--- config.mk ---
export PLATFORM = asap7
export DESIGN_NAME = inst_encoder
export DESIGN_NICKNAME = d
export VERILOG_FILES = /design/src/rtl/inst_encoder.sv
export SDC_FILE = /design/constraint.sdc
export NUM_CORES = 1
export LEC_CHECK = 0
export BUFFER_PORTS_ARGS = -buffer_cell BUFx2_ASAP7_75t_R
export CORE_ASPECT_RATIO = 0.6
export CORE_MARGIN = 1
export CORE_UTILIZATION = 30
export CORNER = WC
export CTS_CLUSTER_DIAMETER = 15
export CTS_CLUSTER_SIZE = 12
export DETAILED_ROUTE_END_ITERATION = 8
export MAX_ROUTING_LAYER = M5
export PLACE_DENSITY = 0.61
export SYNTH_ARGS = -nofsm -noshare
export SYNTH_HDL_FRONTEND = slang
export SYNTH_SLANG_ARGS = --single-unit
export TNS_END_PERCENT = 5
--- constraint.sdc ---
# times in ps, capacitances in fF
create_clock -name clk_i -period 640 [get_ports clk_i]
set_input_delay 96 -clock clk_i [delete_from_list [all_inputs] [get_ports clk_i]]
set_output_delay 96 -clock clk_i [all_outputs]
set_load 1 [all_outputs]
--- src/rtl/inst_encoder.sv ---
// RV32 instruction encoder: field bundle in, 32-bit word out through a
// 2-deep FIFO; illegal opcodes or out-of-range immediates are counted and dropped.
module inst_encoder (
   input  logic        clk_i,
   input  logic        rst_i,
   input  logic        valid_i,
   output logic        ready_o,
   input  logic [6:0]  opcode_i,
   input  logic [4:0]  rd_i,
   input  logic [4:0]  rs1_i,
   input  logic [4:0]  rs2_i,
   input  logic [2:0]  funct3_i,
   input  logic [6:0]  funct7_i,
   input  logic [31:0] imm_i,
   output logic        valid_o,
   input  logic        ready_i,
   output logic [31:0] inst_o,
   output logic        err_o,
   output logic [7:0]  err_cnt_o
);

   localparam logic [6:0] OP_R  = 7'b0110011;
   localparam logic [6:0] OP_I  = 7'b0010011;
   localparam logic [6:0] OP_LW = 7'b0000011;
   localparam logic [6:0] OP_SW = 7'b0100011;
   localparam logic [6:0] OP_B  = 7'b1100011;

   logic [1:0][31:0] mem_q, mem_d;
   logic [1:0]       count_q, count_d;
   logic             wptr_q, wptr_d;
   logic             rptr_q, rptr_d;
   logic             err_q, err_d;
   logic [7:0]       err_cnt_q, err_cnt_d;

   logic [31:0] enc;
   logic        legal;
   logic        imm_ok;
   logic        accept;
   logic        push;
   logic        pop;

   // Immediate must fit a signed 12-bit field (B: half-offset).
   assign imm_ok = (&imm_i[31:11]) | ~(|imm_i[31:11]);

   always_comb begin
      enc   = '0;
      legal = 1'b0;
      unique case (opcode_i)
         OP_R: begin
            enc   = {funct7_i, rs2_i, rs1_i, funct3_i, rd_i, opcode_i};
            legal = 1'b1;
         end
         OP_I, OP_LW: begin
            enc   = {imm_i[11:0], rs1_i, funct3_i, rd_i, opcode_i};
            legal = imm_ok;
         end
         OP_SW: begin
            enc   = {imm_i[11:5], rs2_i, rs1_i, funct3_i,
                     imm_i[4:0], opcode_i};
            legal = imm_ok;
         end
         OP_B: begin
            enc   = {imm_i[11], imm_i[9:4], rs2_i, rs1_i, funct3_i,
                     imm_i[3:0], imm_i[10], opcode_i};
            legal = imm_ok;
         end
         default: ;
      endcase
   end

   assign ready_o   = count_q < 2'd2;
   assign valid_o   = count_q != 2'd0;
   assign inst_o    = valid_o ? mem_q[rptr_q] : '0;
   assign err_o     = err_q;
   assign err_cnt_o = err_cnt_q;

   assign accept = valid_i & ready_o;
   assign push   = accept & legal;
   assign pop    = valid_o & ready_i;

   always_comb begin
      mem_d   = mem_q;
      wptr_d  = wptr_q;
      rptr_d  = rptr_q;
      count_d = count_q;
      if (push) begin
         mem_d[wptr_q] = enc;
         wptr_d        = ~wptr_q;
      end
      if (pop) begin
         rptr_d = ~rptr_q;
      end
      unique case ({push, pop})
         2'b10:   count_d = count_q + 2'd1;
         2'b01:   count_d = count_q - 2'd1;
         default: ;
      endcase
   end

   always_comb begin
      err_d     = accept & ~legal;
      err_cnt_d = err_cnt_q;
      if (err_d && (err_cnt_q != 8'hFF)) begin
         err_cnt_d = err_cnt_q + 8'd1;
      end
   end

   always_ff @(posedge clk_i or negedge rst_i) begin
      if (!rst_i) begin
         mem_q     <= '0;
         count_q   <= '0;
         wptr_q    <= 1'b0;
         rptr_q    <= 1'b0;
         err_q     <= 1'b0;
         err_cnt_q <= '0;
      end else begin
         mem_q     <= mem_d;
         count_q   <= count_d;
         wptr_q    <= wptr_d;
         rptr_q    <= rptr_d;
         err_q     <= err_d;
         err_cnt_q <= err_cnt_d;
      end
   end

endmodule

# ---- Word level (Yosys, flattened, before mapping)
# Cells that the tools add are included.
dict set report totals {
  n_memories 0
  mem_bits_rw 0
  inputBits 68
  mem_bits_ro 0
  output_inout_bits 43
  latch_bits 0
  register_bits 77
  wordCells 48
}
dict set report classes {
  shift 0
  n_lt_le_gt_ge 4
  n_reduce_logical 8
  n_eq_ne 8
  bitwise_logic 9
  muxes 9
  add_sub_neg 3
  multipliers 0
  div 0
}
# cell n
set op_table {}
lappend op_table {{two-way mux 32 bit} 4}
lappend op_table {{one-hot mux 32 bit (4 select lines)} 1}
lappend op_table {{bitwise mux 64 bit} 1}
lappend op_table {{demux 32 bit (select 1 bit)} 1}
lappend op_table {{AND reduction 21 bit} 1}
lappend op_table {{OR reduction 21 bit} 1}
lappend op_table {{== test 7 x 6 -> 1 bit (second input constant)} 2}
lappend op_table {{adder 8 x 1 -> 8 bit (second input constant)} 1}
lappend op_table {{inequality test 8 bit (second input constant)} 1}
lappend op_table {{== test 7 x 2 -> 1 bit (second input constant)} 1}
lappend op_table {{== test 7 x 5 -> 1 bit (second input constant)} 1}
lappend op_table {{== test 7 bit (second input constant)} 1}
lappend op_table {{bitwise AND 1 bit} 4}
lappend op_table {{less-than comparator 1 x 2 -> 1 bit (second input constant)} 2}
lappend op_table {{NOT 1 bit} 4}
lappend op_table {{one-hot mux 2 bit (2 select lines)} 1}
lappend op_table {{nonzero test 2 bit} 2}
lappend op_table {{OR reduction 4 bit} 1}
lappend op_table {{adder 2 x 1 -> 2 bit (second input constant)} 1}
lappend op_table {{== test 2 x 1 -> 1 bit (second input constant)} 1}
lappend op_table {{== test 2 bit (second input constant)} 1}
lappend op_table {{logical AND 1 bit} 2}
lappend op_table {{less-than comparator 2 bit (second input constant)} 1}
lappend op_table {{one-hot mux 1 bit (2 select lines)} 1}
lappend op_table {{4 further kinds} 4}

# ---- Depth between registers and ports, before layout
# Gate-level depths: netlist of the first run.
dict set report logic_depth {
  depth_word 7
  ltp_mapped 9
  ltp_nobuf 6
}

# ---- Worst setup path before layout of the first run
# OpenSTA, ideal clock, no wires.
dict set report synth_timing {
  kind {input-to-reg}
  from {in imm_i[19]}
  to {reg mem_q[54] in the netlist's numbering}
  stages 8
  path_buffers 2
  t_arrival_ps 476.4
  setup_time_ps 34.2
  path_slack_ps 129.4
  t_required_ps 605.8
  cell_sequence {OR4x1 OR5x1 OR3x1 AO21x1 BUFx3 BUFx3 NAND2x1 OA21x2}
}
dict set report synth_between {
  elab_chain_cells 5
  elab_cells_between_ends 6
  cone_classes {1 x mux; 3 x bitwise; 2 x reduce/logical}
}
# element line
set synth_rtl {}
lappend synth_rtl {{from (decl)} 14} ;# input logic [31:0] imm_i,
lappend synth_rtl {{OR reduction 21 bit} 43} ;# assign imm_ok = (&imm_i[31:11]) | ~(|imm_i[31:11]);
lappend synth_rtl {{NOT 1 bit} 43}
lappend synth_rtl {{bitwise OR 1 bit *} 43}
lappend synth_rtl {{one-hot mux 1 bit (2 select lines) *} 48} ;# unique case (opcode_i)
lappend synth_rtl {{bitwise AND 1 bit *} 78} ;# assign push = accept & legal;
lappend synth_rtl {{to (signal assigned)} 117} ;# mem_q <= mem_d;
lappend synth_rtl {{to (decl)} 28} ;# logic [1:0][31:0] mem_q, mem_d;
# Every way passes the cells marked *; elsewhere a longest branch is shown, timed or not.
# A chain may end at the register's enable or synchronous reset.

# ---- Worst setup path in the final report of the first run
dict set report layout_timing {
  from {reg count_q[1]}
  to {out inst_o[1]}
}
dict set report layout_between {
  elab_chain_cells 2
}
# element line
set layout_rtl {}
lappend layout_rtl {{from (decl)} 29} ;# logic [1:0] count_q, count_d;
lappend layout_rtl {{from (signal assigned)} 118} ;# count_q <= count_d;
lappend layout_rtl {{nonzero test 2 bit} 72} ;# assign valid_o = count_q != 2'd0;
lappend layout_rtl {{two-way mux 32 bit} 73} ;# assign inst_o = valid_o ? mem_q[rptr_q] : '0;
lappend layout_rtl {{to (decl)} 17} ;# output logic [31:0] inst_o,
# Every way passes these cells.

==> results.py, run 1 <==
metrics = {
    "placement": {
        "dp.cells": 664,
        "gp_congestion": 0.6179,
        "place_area_um2": 71.50,
        "portBuffers": 108,
        "dp_hpwl_mm": 1.046,
    },
    "global_routing": {
        "grt_overflow": 0,
        "grtUsageTotal_pct": 8.395,
        "grt_max_degree": 60,
        "grt_pass1_vias": 4405,
        "grt_pass1_wl_mm": 2.229,
    },
    "yosys": {
        "synth_seq_cells": 71,
        "synth_comb_area_leader": "compound AO/OA/AOI/OAI gates",
        "ys_seq_area_share_pct": 43.60,
        "yosysWarnings": 1,
        "synth-compound-area-share_pct": 21.78,
        "synthAdderAreaFrac_pct": 0,
        "synth.cell_area_um2": 61.73,
        "synth_top_area_share_pct": 43.60,
        "synth.avg_cell_area_um2": 0.1360,
        "synth_area_leader_cell": "DFFASRHQNx1",
        "synthArstFlopShare_pct": 100.0,
        "yosys-top-cells-count": "75 x NAND2x1, 71 x DFFASRHQNx1, 50 x BUFx2",
        "synth-xor-area-share_pct": 2.858,
        "ys.flop_type": "DFFASRHQNx1",
        "synth_cell_types": 32,
        "yosysMostFrequentCell": "NAND2x1",
        "synth_simple_gate_area_share_pct": 21.28,
        "syn_inst": 454,
        "synthTopCellsByArea": "DFFASRHQNx1 44%, NAND2x1 11%, OA21x2 6.6%",
    },
    "power_and_ir_drop": {
        "power_density_nw_per_um2": 4365,
        "ir_drop_mv": 1.251,
        "p_leak_nw": 747.9,
    },
    "critical_path": {
        "path_cells": "NAND2x1 > BUFx2 > OA211x2 > BUFx2",
        "crit_buf_inv": 2,
        "cp_max_fo": 31,
        "slowest_delay_ps": 127,
        "cp_common_cell": "BUFx2",
        "required_ps": 544,
        "worstSetupPathType": "flip-flop to primary output",
        "cp.arrival_ps": 452,
        "start_kind": "flip-flop",
        "critical-path-top-delay-family": "flip-flops",
        "crit_slowest_cell": "DFFASRHQNx1",
        "end_kind": "primary output",
    },
    "routing": {
        "vias": 4581,
        "drcViolationCount": 0,
        "drt_iter0_drc": 58,
        "ant_nets": 0,
        "wirelength_mm": 1.407,
        "drt_first_pass_iters": 4,
        "wl_per_cell_um": 2.069,
        "vias_per_cell": 6.737,
    },
    "finish": {
        "insertedDiodeCount": 0,
        "nets": 663,
        "drive_gt1_share_pct": 38.17,
        "layoutNonFillerInstCount": 680,
        "area_growth_pct": 18.59,
        "design_area_um2": 73.21,
    },
    "floorplan": {
        "initial_core_util_pct": 30.95,
        "core_um2": 199.5,
        "die-area_um2": 269.0,
        "die_h_um": 13.11,
        "fp-row-count": 40,
        "boundaryPins": 111,
        "die_w_um": 20.52,
    },
    "sta": {
        "tns_ps": 0,
        "rsz0062_at_grt": "no",
        "max_freq_mhz": 1823,
        "worstMarginPinSlew_ps": 213.7,
        "skew_ps": 5.766,
        "slew_headroom_pct": 33.22,
        "hold_viol": 0,
        "fin_crit_ps": 548.5,
        "period_share_pct": 85.70,
        "drv_slew": 0,
        "finalSetupViolCount": 0,
    },
    "cts": {
        "cts_tree": "built",
        "clk_latency_ps": 90,
        "clkTransAtPathRegs_ps": 35,
        "postCtsSetupBuffers": 0,
        "root_buffer": "BUFx4",
        "htreeDepth": 3,
        "clockBufferDepth": 2,
        "cts_hold_buffers": 0,
        "numClockSinks": 71,
        "cts_buffers": 9,
        "cts_resized": 0,
    },
    "hold_path": {
        "min_path_type": "primary input to async pin",
    },
    "run": {
        "drv_cap": 0,
    },
    "status": {
        "outcome": "finished clean",
    },
}
## sequential cells by signal, indices dropped and copies added, names as in the netlist
name       flops
err_cnt_o      8
wptr_q         1
mem_q         58
count_q        2
err_o          1
rptr_q         1
## layout by cell type (no fill, tap or decap), drive strengths merged, types with 2 or more instances in the layout
cell type | Yosys | layout
DFFASRHQN | 71 | 71
TIELO | 1 | 2
BUF | 56 | 127
TIEHI | 1 | 71
AND2 | 5 | 5
AND3 | 18 | 18
AO21 | 28 | 28
OA21 | 40 | 40
NAND2 | 75 | 75
OR4 | 8 | 8
XNOR2 | 10 | 10
OR5 | 2 | 2
AO22 | 2 | 2
OA211 | 29 | 29
AOI21 | 2 | 2
AND4 | 10 | 10
NOR2 | 20 | 20
AND5 | 2 | 2
INV | 48 | 52
AO32 | 10 | 10
OR3 | 3 | 3
AO222 | 6 | 6
## metal layers
metal	global-route usage, %	part of all wire, %	vias up	routed length, um
M1	-	-	1734	-
M2	15.64	43	2538	601
M3	11.49	44	245	624
M4	2.968	9.2	64	130
M5	1.720	3.6	0	50
M6	-	0	0	0
M7	-	0	-	0
## report_power, final
group | switching, mW | internal (mW) | total, mW
sequential | 0.00841 | 0.102 | 0.111
combinational | 0.0649 | 0.0741 | 0.140
clock | 0.0367 | 0.0326 | 0.0694
total | 0.110 | 0.209 | 0.320
## stage by stage
step                power [mW]  hold WS, ps  setup WS (ps)  utilization [%]
floorplan               0.2254        67.75          129.4                -
global placement        0.2549        81.72          96.04            35.85
detailed placement      0.2553        81.95          90.24            35.85
CTS                     0.3245        35.21          87.57            36.70
global route            0.3349        31.51          67.66            36.70
finish                  0.3195        31.66          91.52            36.70
## logic make-up after synthesis
kind of cell,count (synthesis)
AOI/OAI and AO/OA,121
xor gates and xnor gates,11
buffers and inverters,104
DFF,71
other,2
and+or+nand+nor,145
## final cells by class
cell class              count  area (um^2)
fillers                   988        126.2
multi-input cells         277        28.36
inverters                  48        2.100
repair buffers            115        8.602
clock inverters             4       0.3353
flip-flops and latches     71        26.91
clock buffers              12        1.371
tie cells                  73        3.193
well taps                  80        2.333
## path summary, 6_finish.rpt
check	cells past startpoint	startpoint	to	slack [ps]
worst max-delay path	4	count_q[1]	inst_o[1]	92
worst min-delay path	1	rst_i	err_cnt_o[4]	32
worst max register to register	5	err_cnt_o[0]	err_cnt_o[3]	201
worst min register to register	1	mem_q[32]	mem_q[32]	81
max in group asynchronous	2	rst_i	mem_q[53]	440
min in group clk_i	3	ready_i	count_q[1]	50
No activity file was read; power rests on OpenSTA's default activity.
==> inputs of run 2 (changes only) <==
--- a/config.mk
+++ b/config.mk
@@ -5,7 +5,7 @@
 export SDC_FILE = /design/constraint.sdc
 export NUM_CORES = 1
 export LEC_CHECK = 0
-export BUFFER_PORTS_ARGS = -buffer_cell BUFx2_ASAP7_75t_R
+export BUFFER_PORTS_ARGS = -buffer_cell BUFx4_ASAP7_75t_R
 export CORE_ASPECT_RATIO = 0.6
 export CORE_MARGIN = 1
 export CORE_UTILIZATION = 30
==> results.py, run 2 (synthesized netlist as in run 1, its figures left out) <==
metrics = {
    "routing": {
        "drt_iter0_drc": 87,
        "wl_per_cell_um": 2.116,
        "drcViolationCount": 0,
        "vias_per_cell": 6.843,
        "wl_m3_um": 645,
        "vias": 4674,
        "drt_first_pass_iters": 3,
        "ant_nets": 0,
        "m2_length_um": 614,
        "wirelength_mm": 1.445,
        "wl_m4_um": 132,
    },
    "power_and_ir_drop": {
        "power_density_nw_per_um2": 4470,
        "switchingPower_uw": 118.1,
        "share_clk_of_total_power_pct": 20.7,
        "internal-power_uw": 226.6,
        "ir_drop_mv": 1.206,
        "swShare_pct": 34.18,
        "pwr-share-seq_pct": 33.0,
        "p_comb_share_pct": 46.4,
        "p_total_uw": 345.6,
        "p_leak_nw": 834.4,
    },
    "finish": {
        "drive_gt1_share_pct": 38.47,
        "design_area_um2": 77.32,
        "largest_register_ffs": 58,
        "area_growth_pct": 25.25,
        "layout_common_cells": "117 x BUFx4, 75 x NAND2x1, 71 x DFFASRHQNx1, 71 x TIEHIx1, 48 x INVx1",
        "insertedDiodeCount": 0,
        "nets": 666,
        "layout_commonest_cell": "BUFx4",
        "largest-register": "mem_q",
    },
    "sta": {
        "tns_ps": 0,
        "hold-worst-slack_ps": 25.56,
        "worstMarginPinSlew_ps": 261.1,
        "max_freq_mhz": 1716,
        "skew_ps": 6.680,
        "fin_crit_ps": 582.8,
        "drv_slew": 0,
        "period_share_pct": 91.07,
        "finalSetupViolCount": 0,
        "rsz0062_at_grt": "no",
        "hold_viol": 0,
        "slew_headroom_pct": 18.41,
    },
    "critical_path": {
        "required_ps": 544,
        "r2r-start": "err_cnt_o[0]",
        "worstSetupPathType": "flip-flop to primary output",
        "rrSetupSlack_ps": 199,
        "cp_max_fo": 20,
        "reg2reg_depth": 5,
        "r2r_end": "err_cnt_o[3]",
        "crit_slowest_cell": "DFFASRHQNx1",
        "path_cells": "BUFx5 > NAND2x1 > OA211x2 > BUFx4",
        "cp.arrival_ps": 487,
        "end_kind": "primary output",
        "cp-startpoint": "rptr_q",
        "start_kind": "flip-flop",
        "slowest_delay_ps": 173,
    },
    "run": {
        "drv_cap": 0,
    },
    "placement": {
        "gp_congestion": 0.6005,
        "portBuffers": 108,
        "dp_hpwl_mm": 1.090,
        "place_area_um2": 74.98,
    },
    "floorplan": {
        "fp-row-count": 40,
        "boundaryPins": 111,
        "die_h_um": 13.11,
        "die_w_um": 20.52,
        "initial_core_util_pct": 30.95,
        "core_um2": 199.5,
        "die-area_um2": 269.0,
    },
    "cts": {
        "htreeDepth": 3,
        "clkTransAtPathRegs_ps": 42,
        "cts_tree": "built",
        "root_buffer": "BUFx4",
        "postCtsSetupBuffers": 0,
        "cts_buffers": 9,
        "cts_resized": 0,
        "clk_latency_ps": 94,
        "cts_hold_buffers": 0,
        "numClockSinks": 71,
        "clockBufferDepth": 2,
    },
    "global_routing": {
        "grtUsageTotal_pct": 8.679,
        "grt_overflow": 0,
        "grt_pass1_vias": 4536,
        "grt_pass1_wl_mm": 2.313,
        "grt_max_degree": 60,
    },
    "status": {
        "outcome": "finished clean",
    },
    "hold_path": {
        "min_path_type": "primary input to async pin",
    },
}
[run 2: changes by cell type in the layout (fill, tap and decap cells not counted), sizes merged]
| cell | before | now |
|---|---|---|
| CKINVDC | 0 | 3 |
[run 2: power groups by stage]
stage / Combinational (mW) / Clock (mW) / Sequential (mW)
2_1_floorplan: 0.113 / 0 / 0.113
3_3_place_gp: 0.163 / 0 / 0.117
3_5_place_dp: 0.163 / 0 / 0.117
4_1_cts: 0.164 / 0.0728 / 0.114
5_1_grt: 0.170 / 0.0761 / 0.115
6_report: 0.160 / 0.0715 / 0.114
[run 2: layout make-up]
cell class,count,area [um^2]
clock buffers,9,0.9185
clock inverters,7,1.414
fillers,1002,122.1
inverters,48,2.100
multi-input cells,277,28.36
flip-flops and latches,71,26.91
well taps,80,2.333
tie cells,73,3.193
repair buffers,118,12.09
[run 2: how the worst max path moves through the flow]
stage	endpoint	cells after the start	slack, ps
after global placement	mem_q[8]	8	81
after floorplan	mem_q[54]	8	129
final	inst_o[16]	4	57
after global routing	inst_o[16]	4	32
after detailed placement	mem_q[9]	8	77
after CTS	inst_o[16]	4	54
[run 2: worst max-delay path: cells and delay by family (launching register included)]
family | cells | cell delay, ps
AOI/OAI and AO/OA | 1 | 57
buffers and inverters | 2 | 136
and+or+nand+nor | 1 | 20
DFF | 1 | 173
[run 2: per-stage QoR]
step                      util, %  setup slack, ps  cells
after CTS                   38.76            53.60    683
after detailed placement    37.60            77.14    667
after global placement      37.60            81.14    667
final                       38.76            57.18    683
after floorplan                 -            129.4    525
after global routing        38.76            31.64    683
[run 2: routing by layer]
layer	track usage (%)	up-vias	share of wire, %
M2	16.42	2577	42
M7	-	-	0
M5	1.705	0	3.7
M1	-	1740	-
M6	-	0	0
M3	12.02	294	45
M4	2.703	63	9.1
